## src/rtl/unidade_controle_mc_if.sv

```systemverilog
// Control bus between the multicycle control unit and the datapath.
interface unidade_controle_mc_if;
    logic [31:0] ir;
    logic        zero;
    logic        menor;
    logic        pc_write;
    logic        ir_write;
    logic        mem_write;
    logic        mdr_write;
    logic        alu_out_write;
    logic        reg_write;
    logic [1:0]  alu_src_a;
    logic [1:0]  alu_src_b;
    logic [2:0]  alu_op;
    logic [1:0]  mem_to_reg;
    logic [1:0]  pc_src;
    logic [4:0]  state_out;
    logic        halted;

    // Control unit side: consumes IR fields and ALU flags, drives the datapath controls
    modport master (
        input  ir, zero, menor,
        output pc_write, ir_write, mem_write, mdr_write, alu_out_write, reg_write,
        output alu_src_a, alu_src_b, alu_op, mem_to_reg, pc_src, state_out, halted
    );

    // Datapath side
    modport slave (
        output ir, zero, menor,
        input  pc_write, ir_write, mem_write, mdr_write, alu_out_write, reg_write,
        input  alu_src_a, alu_src_b, alu_op, mem_to_reg, pc_src, state_out, halted
    );
endinterface

```

## src/rtl/unidade_controle_mc.sv

```systemverilog
// Multicycle control unit for the RV64I-subset processor: fetch, decode,
// execute, memory and writeback sequencing with a configurable memory wait.
module unidade_controle_mc #(
    parameter int unsigned MEM_WAIT = 0
) (
    input  logic                         clk,
    input  logic                         reset,
    unidade_controle_mc_if.master        bus
);
    localparam int unsigned ST_W  = 5;
    localparam int unsigned CNT_W = 4;

    localparam logic [ST_W-1:0] ST_RESET     = 5'd0;
    localparam logic [ST_W-1:0] ST_FETCH     = 5'd1;
    localparam logic [ST_W-1:0] ST_DECODE    = 5'd2;
    localparam logic [ST_W-1:0] ST_R_EXEC    = 5'd3;
    localparam logic [ST_W-1:0] ST_I_EXEC    = 5'd4;
    localparam logic [ST_W-1:0] ST_ALU_WB    = 5'd5;
    localparam logic [ST_W-1:0] ST_ADDR      = 5'd6;
    localparam logic [ST_W-1:0] ST_LOAD_MEM  = 5'd7;
    localparam logic [ST_W-1:0] ST_LOAD_WB   = 5'd8;
    localparam logic [ST_W-1:0] ST_STORE_MEM = 5'd9;
    localparam logic [ST_W-1:0] ST_BRANCH    = 5'd10;
    localparam logic [ST_W-1:0] ST_LUI       = 5'd11;
    localparam logic [ST_W-1:0] ST_JAL       = 5'd12;
    localparam logic [ST_W-1:0] ST_JALR      = 5'd13;
    localparam logic [ST_W-1:0] ST_HALT      = 5'd14;

    localparam logic [6:0] OP_R      = 7'b0110011;
    localparam logic [6:0] OP_I      = 7'b0010011;
    localparam logic [6:0] OP_LOAD   = 7'b0000011;
    localparam logic [6:0] OP_STORE  = 7'b0100011;
    localparam logic [6:0] OP_BRANCH = 7'b1100011;
    localparam logic [6:0] OP_LUI    = 7'b0110111;
    localparam logic [6:0] OP_JAL    = 7'b1101111;
    localparam logic [6:0] OP_JALR   = 7'b1100111;

    localparam logic [2:0] ALU_ADD = 3'b000;
    localparam logic [2:0] ALU_SUB = 3'b001;
    localparam logic [2:0] ALU_AND = 3'b010;
    localparam logic [2:0] ALU_OR  = 3'b011;
    localparam logic [2:0] ALU_SLT = 3'b100;

    logic [ST_W-1:0]  state;
    logic [ST_W-1:0]  nextState;
    logic [CNT_W-1:0] waitCnt;
    logic             lastCnt;
    logic             countEn;

    logic [6:0] opcode;
    logic [2:0] funct3;
    logic [6:0] funct7;
    logic [14:0] unusedIrBits;

    logic       pcWrite, irWrite, memWrite, mdrWrite, aluOutWrite, regWrite, halted;
    logic [1:0] aluSrcA, aluSrcB, memToReg, pcSrc;
    logic [2:0] aluOp;
    logic       legal;
    logic       taken;

    assign opcode       = bus.ir[6:0];
    assign funct3       = bus.ir[14:12];
    assign funct7       = bus.ir[31:25];
    assign unusedIrBits = {bus.ir[24:15], bus.ir[11:7]};

    assign lastCnt = (waitCnt == CNT_W'(MEM_WAIT));
    assign countEn = (state == ST_FETCH) || (state == ST_LOAD_MEM) || (state == ST_STORE_MEM);

    // State register and memory wait counter; counter clears on every state change
    always_ff @(posedge clk or negedge reset) begin
        if (!reset) begin
            state   <= ST_RESET;
            waitCnt <= '0;
        end else begin
            state <= nextState;
            if (nextState != state) begin
                waitCnt <= '0;
            end else if (countEn) begin
                waitCnt <= waitCnt + CNT_W'(1);
            end
        end
    end

    // Next-state and control decode from registered state, IR, counter and ALU flags
    always_comb begin
        nextState   = state;
        pcWrite     = 1'b0;
        irWrite     = 1'b0;
        memWrite    = 1'b0;
        mdrWrite    = 1'b0;
        aluOutWrite = 1'b0;
        regWrite    = 1'b0;
        halted      = 1'b0;
        aluSrcA     = 2'b00;
        aluSrcB     = 2'b00;
        memToReg    = 2'b00;
        pcSrc       = 2'b00;
        aluOp       = ALU_ADD;
        legal       = 1'b1;
        taken       = 1'b0;

        case (state)
            ST_RESET: nextState = ST_FETCH;

            ST_FETCH: begin
                if (lastCnt) begin
                    irWrite   = 1'b1;
                    pcWrite   = 1'b1;
                    aluSrcB   = 2'b01;
                    nextState = ST_DECODE;
                end
            end

            ST_DECODE: begin
                // Branch/jump target from oldPC while the new IR is decoded
                aluSrcA     = 2'b10;
                aluSrcB     = 2'b11;
                aluOutWrite = 1'b1;
                case (opcode)
                    OP_R:               nextState = ST_R_EXEC;
                    OP_I:               nextState = ST_I_EXEC;
                    OP_LOAD, OP_STORE:  nextState = ST_ADDR;
                    OP_BRANCH:          nextState = ST_BRANCH;
                    OP_LUI:             nextState = ST_LUI;
                    OP_JAL:             nextState = ST_JAL;
                    OP_JALR:            nextState = ST_JALR;
                    default:            nextState = ST_HALT;
                endcase
            end

            ST_R_EXEC: begin
                case ({funct7, funct3})
                    {7'b0000000, 3'b000}: aluOp = ALU_ADD;
                    {7'b0100000, 3'b000}: aluOp = ALU_SUB;
                    {7'b0000000, 3'b111}: aluOp = ALU_AND;
                    {7'b0000000, 3'b110}: aluOp = ALU_OR;
                    {7'b0000000, 3'b010}: aluOp = ALU_SLT;
                    default:              legal = 1'b0;
                endcase
                if (legal) begin
                    aluSrcA     = 2'b01;
                    aluOutWrite = 1'b1;
                    nextState   = ST_ALU_WB;
                end else begin
                    aluOp     = ALU_ADD;
                    nextState = ST_HALT;
                end
            end

            ST_I_EXEC: begin
                case (funct3)
                    3'b000:  aluOp = ALU_ADD;
                    3'b010:  aluOp = ALU_SLT;
                    3'b111:  aluOp = ALU_AND;
                    default: legal = 1'b0;
                endcase
                if (legal) begin
                    aluSrcA     = 2'b01;
                    aluSrcB     = 2'b10;
                    aluOutWrite = 1'b1;
                    nextState   = ST_ALU_WB;
                end else begin
                    aluOp     = ALU_ADD;
                    nextState = ST_HALT;
                end
            end

            ST_ALU_WB: begin
                regWrite  = 1'b1;
                nextState = ST_FETCH;
            end

            ST_ADDR: begin
                if (funct3 == 3'b011 && (opcode == OP_LOAD || opcode == OP_STORE)) begin
                    aluSrcA     = 2'b01;
                    aluSrcB     = 2'b10;
                    aluOutWrite = 1'b1;
                    nextState   = (opcode == OP_LOAD) ? ST_LOAD_MEM : ST_STORE_MEM;
                end else begin
                    nextState = ST_HALT;
                end
            end

            ST_LOAD_MEM: begin
                if (lastCnt) begin
                    mdrWrite  = 1'b1;
                    nextState = ST_LOAD_WB;
                end
            end

            ST_LOAD_WB: begin
                regWrite  = 1'b1;
                memToReg  = 2'b01;
                nextState = ST_FETCH;
            end

            ST_STORE_MEM: begin
                memWrite = 1'b1;
                if (lastCnt) begin
                    nextState = ST_FETCH;
                end
            end

            ST_BRANCH: begin
                case (funct3)
                    3'b000:  taken = bus.zero;
                    3'b001:  taken = !bus.zero;
                    3'b100:  taken = bus.menor;
                    3'b101:  taken = !bus.menor;
                    default: legal = 1'b0;
                endcase
                if (legal) begin
                    aluSrcA   = 2'b01;
                    aluOp     = ALU_SUB;
                    nextState = ST_FETCH;
                    if (taken) begin
                        pcWrite = 1'b1;
                        pcSrc   = 2'b01;
                    end
                end else begin
                    nextState = ST_HALT;
                end
            end

            ST_LUI: begin
                regWrite  = 1'b1;
                memToReg  = 2'b11;
                nextState = ST_FETCH;
            end

            ST_JAL: begin
                regWrite  = 1'b1;
                memToReg  = 2'b10;
                pcWrite   = 1'b1;
                pcSrc     = 2'b01;
                nextState = ST_FETCH;
            end

            ST_JALR: begin
                regWrite  = 1'b1;
                memToReg  = 2'b10;
                aluSrcA   = 2'b01;
                aluSrcB   = 2'b10;
                pcWrite   = 1'b1;
                pcSrc     = 2'b10;
                nextState = ST_FETCH;
            end

            ST_HALT: halted = 1'b1;

            default: nextState = ST_HALT;
        endcase
    end

    assign bus.pc_write      = pcWrite;
    assign bus.ir_write      = irWrite;
    assign bus.mem_write     = memWrite;
    assign bus.mdr_write     = mdrWrite;
    assign bus.alu_out_write = aluOutWrite;
    assign bus.reg_write     = regWrite;
    assign bus.alu_src_a     = aluSrcA;
    assign bus.alu_src_b     = aluSrcB;
    assign bus.alu_op        = aluOp;
    assign bus.mem_to_reg    = memToReg;
    assign bus.pc_src        = pcSrc;
    assign bus.state_out     = state;
    assign bus.halted        = halted;
endmodule

```

## src/flat_wrapper.sv

```systemverilog
// flat-port wrapper written by rule: the top's interface ports become plain ports
module unidade_controle_mc_flat 
#(
    parameter int unsigned MEM_WAIT = 0
)
  (clk, reset, bus_ir, bus_zero, bus_menor, bus_pc_write, bus_ir_write, bus_mem_write, bus_mdr_write, bus_alu_out_write, bus_reg_write, bus_alu_src_a, bus_alu_src_b, bus_alu_op, bus_mem_to_reg, bus_pc_src, bus_state_out, bus_halted);
  unidade_controle_mc_if bus_i ();
  input  logic clk;
  input  logic reset;
  input wire logic [$bits(bus_i.ir)-1:0] bus_ir;
  input wire logic [$bits(bus_i.zero)-1:0] bus_zero;
  input wire logic [$bits(bus_i.menor)-1:0] bus_menor;
  output wire logic [$bits(bus_i.pc_write)-1:0] bus_pc_write;
  output wire logic [$bits(bus_i.ir_write)-1:0] bus_ir_write;
  output wire logic [$bits(bus_i.mem_write)-1:0] bus_mem_write;
  output wire logic [$bits(bus_i.mdr_write)-1:0] bus_mdr_write;
  output wire logic [$bits(bus_i.alu_out_write)-1:0] bus_alu_out_write;
  output wire logic [$bits(bus_i.reg_write)-1:0] bus_reg_write;
  output wire logic [$bits(bus_i.alu_src_a)-1:0] bus_alu_src_a;
  output wire logic [$bits(bus_i.alu_src_b)-1:0] bus_alu_src_b;
  output wire logic [$bits(bus_i.alu_op)-1:0] bus_alu_op;
  output wire logic [$bits(bus_i.mem_to_reg)-1:0] bus_mem_to_reg;
  output wire logic [$bits(bus_i.pc_src)-1:0] bus_pc_src;
  output wire logic [$bits(bus_i.state_out)-1:0] bus_state_out;
  output wire logic [$bits(bus_i.halted)-1:0] bus_halted;
  assign bus_i.ir = bus_ir;
  assign bus_i.zero = bus_zero;
  assign bus_i.menor = bus_menor;
  assign bus_pc_write = bus_i.pc_write;
  assign bus_ir_write = bus_i.ir_write;
  assign bus_mem_write = bus_i.mem_write;
  assign bus_mdr_write = bus_i.mdr_write;
  assign bus_alu_out_write = bus_i.alu_out_write;
  assign bus_reg_write = bus_i.reg_write;
  assign bus_alu_src_a = bus_i.alu_src_a;
  assign bus_alu_src_b = bus_i.alu_src_b;
  assign bus_alu_op = bus_i.alu_op;
  assign bus_mem_to_reg = bus_i.mem_to_reg;
  assign bus_pc_src = bus_i.pc_src;
  assign bus_state_out = bus_i.state_out;
  assign bus_halted = bus_i.halted;
  unidade_controle_mc #(.MEM_WAIT(MEM_WAIT)) u_core (.clk(clk), .reset(reset), .bus(bus_i));
endmodule
```

## config.mk

```make
export PLATFORM = ihp-sg13g2
export DESIGN_NAME = unidade_controle_mc_flat
export DESIGN_NICKNAME = d
export VERILOG_FILES = /design/src/rtl/unidade_controle_mc_if.sv /design/src/rtl/unidade_controle_mc.sv /design/src/flat_wrapper.sv
export SDC_FILE = /design/constraint.sdc
export NUM_CORES = 1
export LEC_CHECK = 0
export BUFFER_PORTS_ARGS = -buffer_cell sg13g2_buf_2
export CORE_MARGIN = 30
export CORE_UTILIZATION = 42
export CTS_BUF_LIST = sg13g2_buf_4
export CTS_CLUSTER_SIZE = 4
export DETAILED_ROUTE_END_ITERATION = 8
export PLACE_DENSITY = 0.72
export RECOVER_POWER = 25
export SKIP_LAST_GASP = 1
export SLEW_MARGIN = 20
export SYNTH_ARGS = -nofsm -noshare
export SYNTH_HDL_FRONTEND = slang
export SYNTH_SLANG_ARGS = --single-unit
```

## constraint.sdc

```tcl
create_clock -name clk -period 2.6 [get_ports clk]
set_input_delay 0.39 -clock clk [delete_from_list [all_inputs] [get_ports clk]]
set_output_delay 0.39 -clock clk [all_outputs]
set_load 0.01 [all_outputs]
```

# Word level (Yosys, flattened, before mapping)
# Cells that the tools add are included.
[totals] regBits=9 inputBits=36 out_inout_bits=23 word_cells=106
[op_classes] addsub=1 n_eq_ne=33 mux=52 n_reduce_logical=18
[op_table] cell="$pmux W5 S10" n=1
[op_table] cell="$eq A5 B4 Y1 const B" n=7
[op_table] cell="$pmux W4 S7" n=1
[op_table] cell="$mux W1" n=25
[op_table] cell="$mux W4" n=6
[op_table] cell="$eq A7 B6 Y1 const B" n=3
[op_table] cell="$eq A7 B7 Y1 const B" n=3
[op_table] cell="$eq A10 B3 Y1 const B" n=2
[op_table] cell="$eq A5 B3 Y1 const B" n=4
[op_table] cell="$mux W5" n=4
[op_table] cell="$pmux W2 S3" n=2
[op_table] cell="$pmux W2 S6" n=1
[op_table] cell="$pmux W3 S4" n=1
[op_table] cell="$eq A10 B2 Y1 const B" n=1
[op_table] cell="$eq A10 B9 Y1 const B" n=1
[op_table] cell="$eq A5 B2 Y1 const B" n=2
[op_table] cell="$logic_not A10 Y1" n=1
[op_table] cell="$pmux W2 S5" n=1
[op_table] cell="$reduce_or A5 Y1" n=2
[op_table] cell="$eq A3 B3 Y1 const B" n=3
[op_table] cell="$pmux W3 S3" n=1
[op_table] cell="$pmux W1 S4" n=2
[op_table] cell="$eq A7 B2 Y1 const B" n=1
[op_table] cell="$eq A7 B5 Y1 const B" n=1
[op_table] cell="20 further kinds" n=28

# Logic depth before layout (Yosys ltp)
# Gate-level depths: netlist (run 1).
[depth] word_depth=8 mapped_depth=8 mapped_depth_nobuf=7

# Worst setup path before layout (run 1)
# OpenSTA, ideal clock, no wires.
[synth_timing] kind="input -> output" startpoint="input port bus_ir[31]" endpoint="output port bus_alu_op[2]" arrival_time_ns=1.008 required_ns=2.210 setup_slack_ns=1.202 stages=5 path_cell_list="nor4_2 > nand4_1 > or2_1 > nand2b_1 > and3_1"
[synth_via] elab_chain_cells=6 word_cells_on_any_way=11 cone_classes="eq/ne (4); mux (5); reduce/logical (2)"
[synth_rtl] item="from (decl)" line="flat_wrapper.sv:10" source="input wire logic [$bits(bus_i.ir)-1:0] bus_ir;"
[synth_rtl] item="$eq A10 B9 Y1, or another cell as far along" line="unidade_controle_mc.sv:132" source="case ({funct7, funct3})"
[synth_rtl] item="$reduce_or A5 Y1 (no line)"
[synth_rtl] item="$mux W1" line="unidade_controle_mc.sv:132"
[synth_rtl] item="$mux W1" line="unidade_controle_mc.sv:102" source="case (state)"
[synth_rtl] item="$mux W3 *" line="unidade_controle_mc.sv:140" source="if (legal) begin"
[synth_rtl] item="$pmux W3 S3 *" line="unidade_controle_mc.sv:102"
[synth_rtl] item="to (decl)" line="flat_wrapper.sv:21" source="output wire logic [$bits(bus_i.alu_op)-1:0] bus_alu_op;"
# Mark *: on every way between the ends. The rest lies on a longest branch, timed or not. The select of a mux whose other input is x is not followed.

# Worst setup path after layout (run 1)
[layout_timing] startpoint="register u_core.state[1], in the netlist u_core.bus.state_out[1]" endpoint="output port bus_alu_src_a[0]"
[layout_via] elab_chain_cells=2 word_cells_on_any_way=7 cone_classes="eq/ne (6); mux (1)"
[layout_rtl] item="from (decl)" line="unidade_controle_mc.sv:44" source="logic [ST_W-1:0] state;"
[layout_rtl] item="from (signal assigned)" line="unidade_controle_mc.sv:75" source="state <= nextState;"
[layout_rtl] item="$eq A5 B4 Y1, or another cell as far along" line="unidade_controle_mc.sv:102"
[layout_rtl] item="$pmux W2 S6 *" line="unidade_controle_mc.sv:102"
[layout_rtl] item="to (decl)" line="flat_wrapper.sv:19" source="output wire logic [$bits(bus_i.alu_src_a)-1:0] bus_alu_src_a;"
# Mark *: on every way between the ends. The rest lies on a longest branch, timed or not.

==> results of run 1 <==
==> cell usage after synthesis (all sizes together) <==
master	instances	area [um^2]
a21oi	7	63.5
a221oi	1	14.5
a22oi	5	54.2
and2	7	63.5
and3	2	25.4
and4	4	58.1
buf	6	92.5
dfrbpq	8	392
inv	10	54.4
mux2	2	36.3
nand2	18	131
nand2b	15	142
nand3	9	81.6
nand3b	2	25.4
nand4	6	65.3
nor2	10	83.5
nor2b	6	58.1
nor3	11	107
nor4	2	43.5
o21ai	12	109
or2	4	36.3
or3	2	25.4
or4	5	72.6
tielo	1	7.26
xnor2	2	29.0
xor2	3	43.5
==> area by class of cell <==
cell class	count	area, um^2
clock buffers	3	43.5
tie cells	1	7.26
flip-flops and latches	8	392
inverters	10	54.4
multi-input cells	135	1370
fillers	267	2040
repair buffers	47	414
==> report_power, final <==
group,internal [mW],switching [mW]
clock network,0.0421,0.0249
logic,0.261,0.342
registers,0.235,0.0458
total,0.538,0.413
==> per-layer routing <==
layer   share of wire, %  track usage, %
Metal5                 0               0
Metal4               5.0           0.115
Metal3                44            7.01
Metal2                51            11.7
==> worst min-delay path, stage by stage, from the launching register on <==
cell	delay, ns
dfrbpq_1	0.20
xor2_1	0.09
or4_1	0.08
nor3_1	0.03
==> state kept, by name (all words and copies together), names as in the netlist <==
signal                count
u_core.waitCnt            4
u_core.bus.state_out      4
==> cells by family after synthesis <==
family	Yosys count
AND/OR/NAND/NOR	103
buffers and inverters	16
flip-flops	8
other	1
multiplexers	2
AO/OA/AOI/OAI	25
XOR/XNOR	5
==> stage by stage <==
stage	std cells	worst slack, ns
6_report	204	0.817
5_1_grt	204	0.687
4_1_cts	204	0.822
3_5_place_dp	201	0.951
3_3_place_gp	201	0.966
2_1_floorplan	160	1.20
==> worst max-delay path by stage <==
stage                                  startpoint                to  slack (ns)  cells after the start
after floorplan                        bus_ir[31]     bus_alu_op[2]        1.20                      5
final                     u_core.bus.state_out[1]  bus_alu_src_a[0]        0.82                      7
after global routing      u_core.bus.state_out[1]  bus_alu_src_a[0]        0.69                      7
after detailed placement               bus_ir[13]  bus_alu_src_a[0]        0.95                      8
after CTS                 u_core.bus.state_out[1]  bus_alu_src_a[0]        0.82                      7
after global placement                 bus_ir[13]  bus_alu_src_a[0]        0.97                      8
==> flow_summary_export.csv, run 1 <==
group,metric,value,unit
outcome,status,"completed",
critical_path,rr_worst_depth,7,
die,tap_cells,0,
logic_synthesis,syn-mean-instance-area,12.0,um^2
cells_and_area,syn2layout_area_growth,19.1,%
detailed_routing,wl_metal2,2.84,mm
place,portBuffers,42,
logic_synthesis,synth_mux_area_share,1.90,%
timing,fin_tns_setup,0,ns
global_route,grt_usage,4.58,%
critical_path,path_max_fanout,7,
detailed_routing,via_per_inst,6.54,
logic_synthesis,synth-seq-cells,8,
cts,ctsHoldBuffers,0,
critical_path,critical_path_arrival,1.39,ns
cells_and_area,antennaDiodeCount,0,
timing,setup_viol,0,
global_route,gr-total-overflow,0,
timing,period_needed,1.78,ns
logic_synthesis,synth_comb_area_leader,"simple AND/OR/NAND/NOR gates",
detailed_routing,postRouteAntennaNets,0,
cts,cts_made_buffers,3,
critical_path,slowest_stage,"dfrbpq_1",
logic_synthesis,syn_nets,196,
power_and_ir_drop,p_total,951,uW
die,chipWidth,128,um
job,drv_cap,0,
global_route,grt_pass1_vias,1292,
timing,report.final.hold_viol_count,0,
global_route,grt_max_degree,9,
logic_synthesis,synthSimpleGateAreaFrac,53.2,%
cts,cts_setup_buffers,0,
logic_synthesis,synth-seq-area-share,20.5,%
cts,cts.htree.levels,1,
place,gp_congestion,0.531,
timing,tightestPinTransition,0.279,ns
critical_path,cp_cell_sequence,"buf_1, or2_1, nor2_2, a22oi_1, and2_1, nand3_1, buf_2",
critical_path,r2r-start,"u_core.bus.state_out[1]",
power_and_ir_drop,power_leakage,138,nW
critical_path,r2r-end,"u_core.waitCnt[1]",
timing,period_share,68.6,%
place,postPlaceCellArea,0.00224,mm^2
cells_and_area,final_area,0.00228,mm^2
cells_and_area,utilization,52.8,%
power_and_ir_drop,power.density,417,mW/mm^2
detailed_routing,wl_metal4,279,um
critical_path,critPathMaxStageDelay,0.25,ns
critical_path,end_kind,"output pin",
critical_path,cpLargestDelayFamily,"simple AND/OR/NAND/NOR gates",
logic_synthesis,synth_warnings,1,
detailed_routing,wire_per_inst,27.2,um
critical_path,startpoint_type,"register",
detailed_routing,drt-total-wl,5.55,mm
critical_path,path_buf_inv,2,
logic_synthesis,synth_cells,160,
cts,clk_pin_slew_worst_paths,0.03,ns
cts,cts_tree,"done",
die,num_rows,17,
timing,drv_fanout,0,
global_route,antenna_found_initial,0,
cells_and_area,drive_above_1_share,25.0,%
die,die_y,128,um
place,place.detailed.hpwl,4.75,mm
critical_path,r2r_slack,1.12,ns
detailed_routing,num_vias,1335,
worst_hold_path,min-delay-start,"u_core.waitCnt[3]",
detailed_routing,metal3WireLength,2.43,mm
cells_and_area,final_common_cell,"buf_2",
timing,slew_violations,0,
die,ioPinCount,59,
cells_and_area,final_net_count,242,
die,start_util,44.3,%
cts,cts_resized,0,
logic_synthesis,synth_compound_area_share,12.6,%
logic_synthesis,synth-xor-area-share,3.79,%
cts,cts.sinks,8,
logic_synthesis,yosys.cell_types.count,33,
logic_synthesis,synth_area,0.00191,mm^2
cts,cts_root_buf,"buf_4",
worst_hold_path,hold_depth,3,
detailed_routing,drtPass1Iterations,4,
cts,clk_latency,0.16,ns
cts,clockBufferDepth,2,
timing,max_clock_freq,0.561,GHz
global_route,grt_pass1_wl,8.37,mm
timing,relSlewSlack,88.9,%
cells_and_area,mostFrequentLayoutCells,"buf_2, nand2_1, nand2b_1, o21ai_1",
power_and_ir_drop,vdd_drop_max,0.00139,V
die,core,0.00432,mm^2
die,dieArea,0.0163,mm^2
detailed_routing,drt_iter0_markers,121,
worst_hold_path,hold_end,"u_core.waitCnt[3]",
timing,rsz0062_at_grt,"no",
detailed_routing,drc,0,
timing,fin_hold_ws,0.431,ns
worst_hold_path,hold_class,"register to register",
timing,clock_skew,0.00141,ns
critical_path,crit_required,2.21,ns
critical_path,criticalPathCategory,"register to output pin",
Power figures use the tool's default switching activity.
==> run 2: changes to the inputs <==
- ABC_AREA: default -> 1
- PLACE_DENSITY: 0.72 -> 0.75
- clock period: 2.6 -> 1.5 ns (I/O delays scaled with it)
==> flow_summary_export.csv, run 2 <==
group,metric,value,unit
timing,rsz0062_at_grt,"no",
die,dieArea,0.0160,mm^2
cells_and_area,final_net_count,270,
timing,drv_fanout,0,
logic_synthesis,synth_common_cells,"nand2_1, inv_1, nor2_1",
critical_path,r2r-end,"u_core.waitCnt[0]",
detailed_routing,drt-total-wl,4.58,mm
cts,clk_latency,0.16,ns
global_route,grt_max_degree,9,
critical_path,path_max_fanout,5,
logic_synthesis,syn_nets,224,
cells_and_area,final_common_cell,"buf_2",
logic_synthesis,yosys.area.top_type,"dfrbpq_1",
logic_synthesis,yosysMostFrequentCell,"nand2_1",
cts,cts.sinks,8,
place,gp_congestion,0.535,
timing,report.final.hold_viol_count,0,
die,start_util,43.9,%
outcome,status,"completed",
critical_path,startpoint_type,"register",
detailed_routing,drtPass1Iterations,4,
worst_hold_path,hold_class,"register to register",
cts,ctsHoldBuffers,0,
timing,relSlewSlack,91.7,%
logic_synthesis,synth-seq-area-share,21.1,%
timing,setup_viol,0,
global_route,antenna_found_initial,0,
detailed_routing,wl_metal4,39,um
detailed_routing,metal3WireLength,2.17,mm
critical_path,rr_worst_depth,12,
cells_and_area,mostFrequentLayoutCells,"buf_2, nand2_1, inv_1, nor2_1, nand3_1",
die,die_y,126,um
critical_path,end_kind,"output pin",
place,place_ws,0.182,ns
logic_synthesis,synth_cells,188,
critical_path,startpoint,"u_core.bus.state_out[3]",
critical_path,critical_path_arrival,1.15,ns
cells_and_area,syn2layout_area_growth,22.7,%
cells_and_area,utilization,53.8,%
place,dp.cells,229,
logic_synthesis,synth_area,0.00185,mm^2
cts,clockBufferDepth,2,
power_and_ir_drop,power_leakage,125,nW
die,chipWidth,126,um
cells_and_area,finalNonFillerCells,232,
place,place.detailed.hpwl,4.08,mm
die,core,0.00423,mm^2
cts,cts_root_buf,"buf_4",
logic_synthesis,syn-mean-instance-area,9.86,um^2
detailed_routing,wire_per_inst,19.8,um
critical_path,endpoint,"bus_alu_out_write",
power_and_ir_drop,vdd_drop_max,0.00117,V
logic_synthesis,synth_ff_type,"dfrbpq_1",
timing,max_clock_freq,0.727,GHz
cells_and_area,drive_above_1_share,27.6,%
timing,clock_skew,0.00150,ns
place,portBuffers,42,
detailed_routing,drc,0,
critical_path,criticalPathCategory,"register to output pin",
die,num_rows,17,
logic_synthesis,synth_top_area_share,21.1,%
detailed_routing,num_vias,1174,
logic_synthesis,synth_warnings,1,
die,ioPinCount,59,
logic_synthesis,synthTopCellsByArea,"dfrbpq_1, nand2_1, nor2_1",
cells_and_area,final_area,0.00228,mm^2
cts,cts_setup_buffers,0,
cts,cts.htree.levels,1,
global_route,grt_pass1_wl,7.14,mm
place,postPlaceCellArea,0.00223,mm^2
detailed_routing,via_per_inst,5.06,
timing,fin_ws,0.125,ns
logic_synthesis,synth-seq-cells,8,
cts,cts_tree,"done",
critical_path,crit_required,1.27,ns
timing,slew_violations,0,
timing,period_share,91.7,%
detailed_routing,postRouteAntennaNets,0,
cts,cts_made_buffers,3,
timing,period_needed,1.38,ns
die,tap_cells,0,
detailed_routing,drt_iter0_markers,24,
cells_and_area,fillCellCount,298,
job,drv_cap,0,
power_and_ir_drop,power.density,196,mW/mm^2
logic_synthesis,yosys.cell_types.count,23,
critical_path,r2r-start,"u_core.bus.state_out[1]",
global_route,gr-total-overflow,0,
global_route,grt_usage,3.95,%
power_and_ir_drop,p_total,446,uW
detailed_routing,wl_metal2,2.38,mm
cts,clk_pin_slew_worst_paths,0.03,ns
cells_and_area,antennaDiodeCount,0,
critical_path,r2r_slack,0.19,ns
timing,fin_tns_setup,0,ns
timing,tightestPinTransition,0.207,ns
timing,fin_hold_ws,0.342,ns
global_route,grt_pass1_vias,1223,
-- run 2: cell count changes after synthesis, moves of 7 or more --
cell      change
nand2_2       +9
nand2b_1      -8
nand2_1      +22
o21ai_1       -7
inv_1        +21
nor2_1       +21
nand3_1       +7
-- run 2: layout make-up --
type                            instances  area [um^2]  area share [%]
Sequential cell                         8          392            17.2
Inverter                               34          191            8.37
Timing Repair Buffer                   42          377            16.6
Tie cell                                1         7.26           0.319
Multi-Input combinational cell        144         1260            55.6
Clock buffer                            3         43.5            1.91
-- run 2: what timing repair did --
action / in CTS / in global routing
resized for setup: 0 / 2
endpoints found under the hold margin: 0 / 0
endpoints found under the setup margin: 0 / 3
-- run 2: how the worst min path moves through the flow --
stage | depth (start not counted) | slack [ns] | end | from
after global placement | 2 | 0.33 | u_core.waitCnt[3] | u_core.waitCnt[3]
after global routing | 2 | 0.36 | u_core.waitCnt[1] | u_core.waitCnt[1]
final | 2 | 0.34 | u_core.waitCnt[3] | u_core.waitCnt[3]
after floorplan | 0 | 0.32 | u_core.bus.state_out[0] | reset
after CTS | 1 | 0.32 | u_core.waitCnt[2] | reset
after detailed placement | 2 | 0.33 | u_core.waitCnt[1] | u_core.waitCnt[1]
-- run 2: worst max-delay path: stages (launching register included) --
cell and delay, ns:
dfrbpq_1 0.22, inv_1 0.06, nand2_1 0.11, nor2_1 0.17, inv_1 0.06, o21ai_1 0.14
nor2_2 0.09, nand2_1 0.05, buf_2 0.09
-- run 2: cells by family (layout without fill, tap and decap cells) --
kind of cell | Yosys count | after routing | synth area share, %
AO/OA/AOI/OAI | 15 | 15 | 7.93
AND/OR/NAND/NOR | 125 | 125 | 56.8
buffers and inverters | 35 | 79 | 10.7
other | 1 | 1 | 0.391
XOR/XNOR | 4 | 4 | 3.13
flip-flops | 8 | 8 | 21.1
-- run 2: report_power, final --
group	switching [mW]	internal, mW	total [mW]
sequential	0.000727	0.279	0.280
combinational	0.0288	0.0236	0.0524
clock	0.0414	0.0729	0.114
total	0.0709	0.375	0.446
-- run 2: per-layer routing --
layer   vias to the layer above  track usage (%)  share of wire, %
Metal5                        -                0                 0
Metal4                        0                0              0.85
Metal3                        7             6.75                47
Metal2                      489             9.29                52
Metal1                      678                -                 -
==> run 3: changes to the inputs <==
- HOLD_SLACK_MARGIN: default -> 0.12
- MAX_ROUTING_LAYER: default -> Metal4
- SETUP_SLACK_MARGIN: default -> 0.05
==> flow_summary_export.csv, run 3 (synthesis gave the netlist of run 2 again) <==
group,metric,value,unit
timing,slew_violations,0,
power_and_ir_drop,power.density,196,mW/mm^2
detailed_routing,postRouteAntennaNets,0,
detailed_routing,drt_iter0_markers,33,
cells_and_area,final_common_cell,"buf_2",
cells_and_area,final_area,0.00229,mm^2
critical_path,critical_path_arrival,1.12,ns
cts,clk_pin_slew_worst_paths,0.03,ns
global_route,grt_usage,5.48,%
detailed_routing,via_per_inst,5.09,
job,drv_cap,0,
detailed_routing,wire_per_inst,19.7,um
timing,setup_viol,0,
cts,cts.htree.levels,1,
cells_and_area,finalNonFillerCells,232,
global_route,grt_pass1_wl,7.16,mm
critical_path,end_kind,"output pin",
critical_path,cp_cell_sequence,"inv_1, nand2_1, nor2_2, nand3_1, o21ai_1, nor2_2, nand2_1, buf_2",
cells_and_area,mostFrequentLayoutCells,"buf_2, nand2_1, inv_1, nor2_1, nand3_1",
place,portBuffers,42,
die,die_y,126,um
cells_and_area,utilization,54.2,%
critical_path,criticalPathCategory,"register to output pin",
place,postPlaceCellArea,0.00223,mm^2
timing,report.final.hold_viol_count,0,
die,num_rows,17,
die,ioPinCount,59,
timing,fin_tns_setup,0,ns
die,tap_cells,0,
global_route,grt_pass1_vias,1239,
worst_hold_path,hold_class,"register to register",
cts,cts_root_buf,"buf_4",
global_route,antenna_found_initial,0,
place,dp.cells,229,
die,start_util,43.9,%
detailed_routing,drt-total-wl,4.58,mm
timing,clock_skew,0.00292,ns
place,gp_congestion,0.650,
global_route,grt_max_degree,9,
power_and_ir_drop,power_leakage,126,nW
critical_path,path_max_fanout,5,
cts,clockBufferDepth,2,
place,place.detailed.hpwl,4.08,mm
cts,cts_tree,"done",
timing,relSlewSlack,91.5,%
critical_path,critPathMaxStageDelay,0.23,ns
cells_and_area,final_net_count,270,
detailed_routing,drc,0,
timing,drv_fanout,0,
timing,max_clock_freq,0.744,GHz
outcome,status,"completed",
timing,period_needed,1.34,ns
critical_path,startpoint_type,"register",
die,dieArea,0.0160,mm^2
die,chipWidth,126,um
timing,fin_ws,0.156,ns
critical_path,crit_required,1.27,ns
critical_path,slowest_stage,"dfrbpq_1",
timing,period_share,89.6,%
cells_and_area,antennaDiodeCount,0,
cells_and_area,drive_above_1_share,29.7,%
cells_and_area,syn2layout_area_growth,23.5,%
detailed_routing,drtPass1Iterations,4,
cts,cts.sinks,8,
detailed_routing,num_vias,1182,
cts,clk_latency,0.16,ns
timing,rsz0062_at_grt,"yes",
global_route,gr-total-overflow,0,
power_and_ir_drop,vdd_drop_max,0.00117,V
die,core,0.00423,mm^2
place,place_ws,0.182,ns
timing,tightestPinTransition,0.212,ns
cts,cts_made_buffers,3,
[run 3: metal layers]
layer / routed length, um / track usage, % / part of all wire (%)
Metal2: 2390 / 9.32 / 52
Metal5: 0 / - / 0
Metal3: 2170 / 6.75 / 47
Metal4: 25 / 0 / 0.55
[run 3: final timing paths]
kind                       slack, ns           endpoint                    start  cells after the start
max                             0.16  bus_alu_out_write  u_core.bus.state_out[3]                      8
min reg2reg                     0.34  u_core.waitCnt[3]        u_core.waitCnt[3]                      2
min in group asynchronous       0.40  u_core.waitCnt[2]                    reset                      1
min                             0.34  u_core.waitCnt[3]        u_core.waitCnt[3]                      2
max in group asynchronous       1.07  u_core.waitCnt[1]                    reset                      1
max reg2reg                     0.21  u_core.waitCnt[0]  u_core.bus.state_out[3]                     12
[run 3: repair_timing]
item	CTS	global route
hold buffers	0	0
setup buffers	0	0
endpoints found under the setup margin	0	6
resized for setup	0	6
[run 3: area by class of cell]
class / instances / area [um^2]
Fill cell: 293 / 1940
Inverter: 34 / 191
Sequential cell: 8 / 394
Clock buffer: 3 / 43.5
Multi-Input combinational cell: 144 / 1280
Tie cell: 1 / 7.26
Timing Repair Buffer: 42 / 379
[run 3: worst max-delay path: cells and delay by family (launching register included)]
family | cells | cell delay (ns)
and+or+nand+nor | 5 | 0.49
DFF | 1 | 0.23
buffers and inverters | 2 | 0.16
AOI/OAI and AO/OA | 1 | 0.08
[run 3: power breakdown]
group	internal [mW]	switching (mW)
Sequential	0.279	0.000727
Clock	0.0729	0.0433
Combinational	0.0236	0.0291
Total	0.376	0.0732
[run 3: through the flow]
| step | power [mW] | hold slack, ns |
|---|---|---|
| after detailed placement | 0.335 | 0.332 |
| after floorplan | 0.306 | 0.316 |
| final | 0.449 | 0.343 |
| after CTS | 0.451 | 0.318 |
| after global placement | 0.334 | 0.333 |
| after global routing | 0.466 | 0.360 |
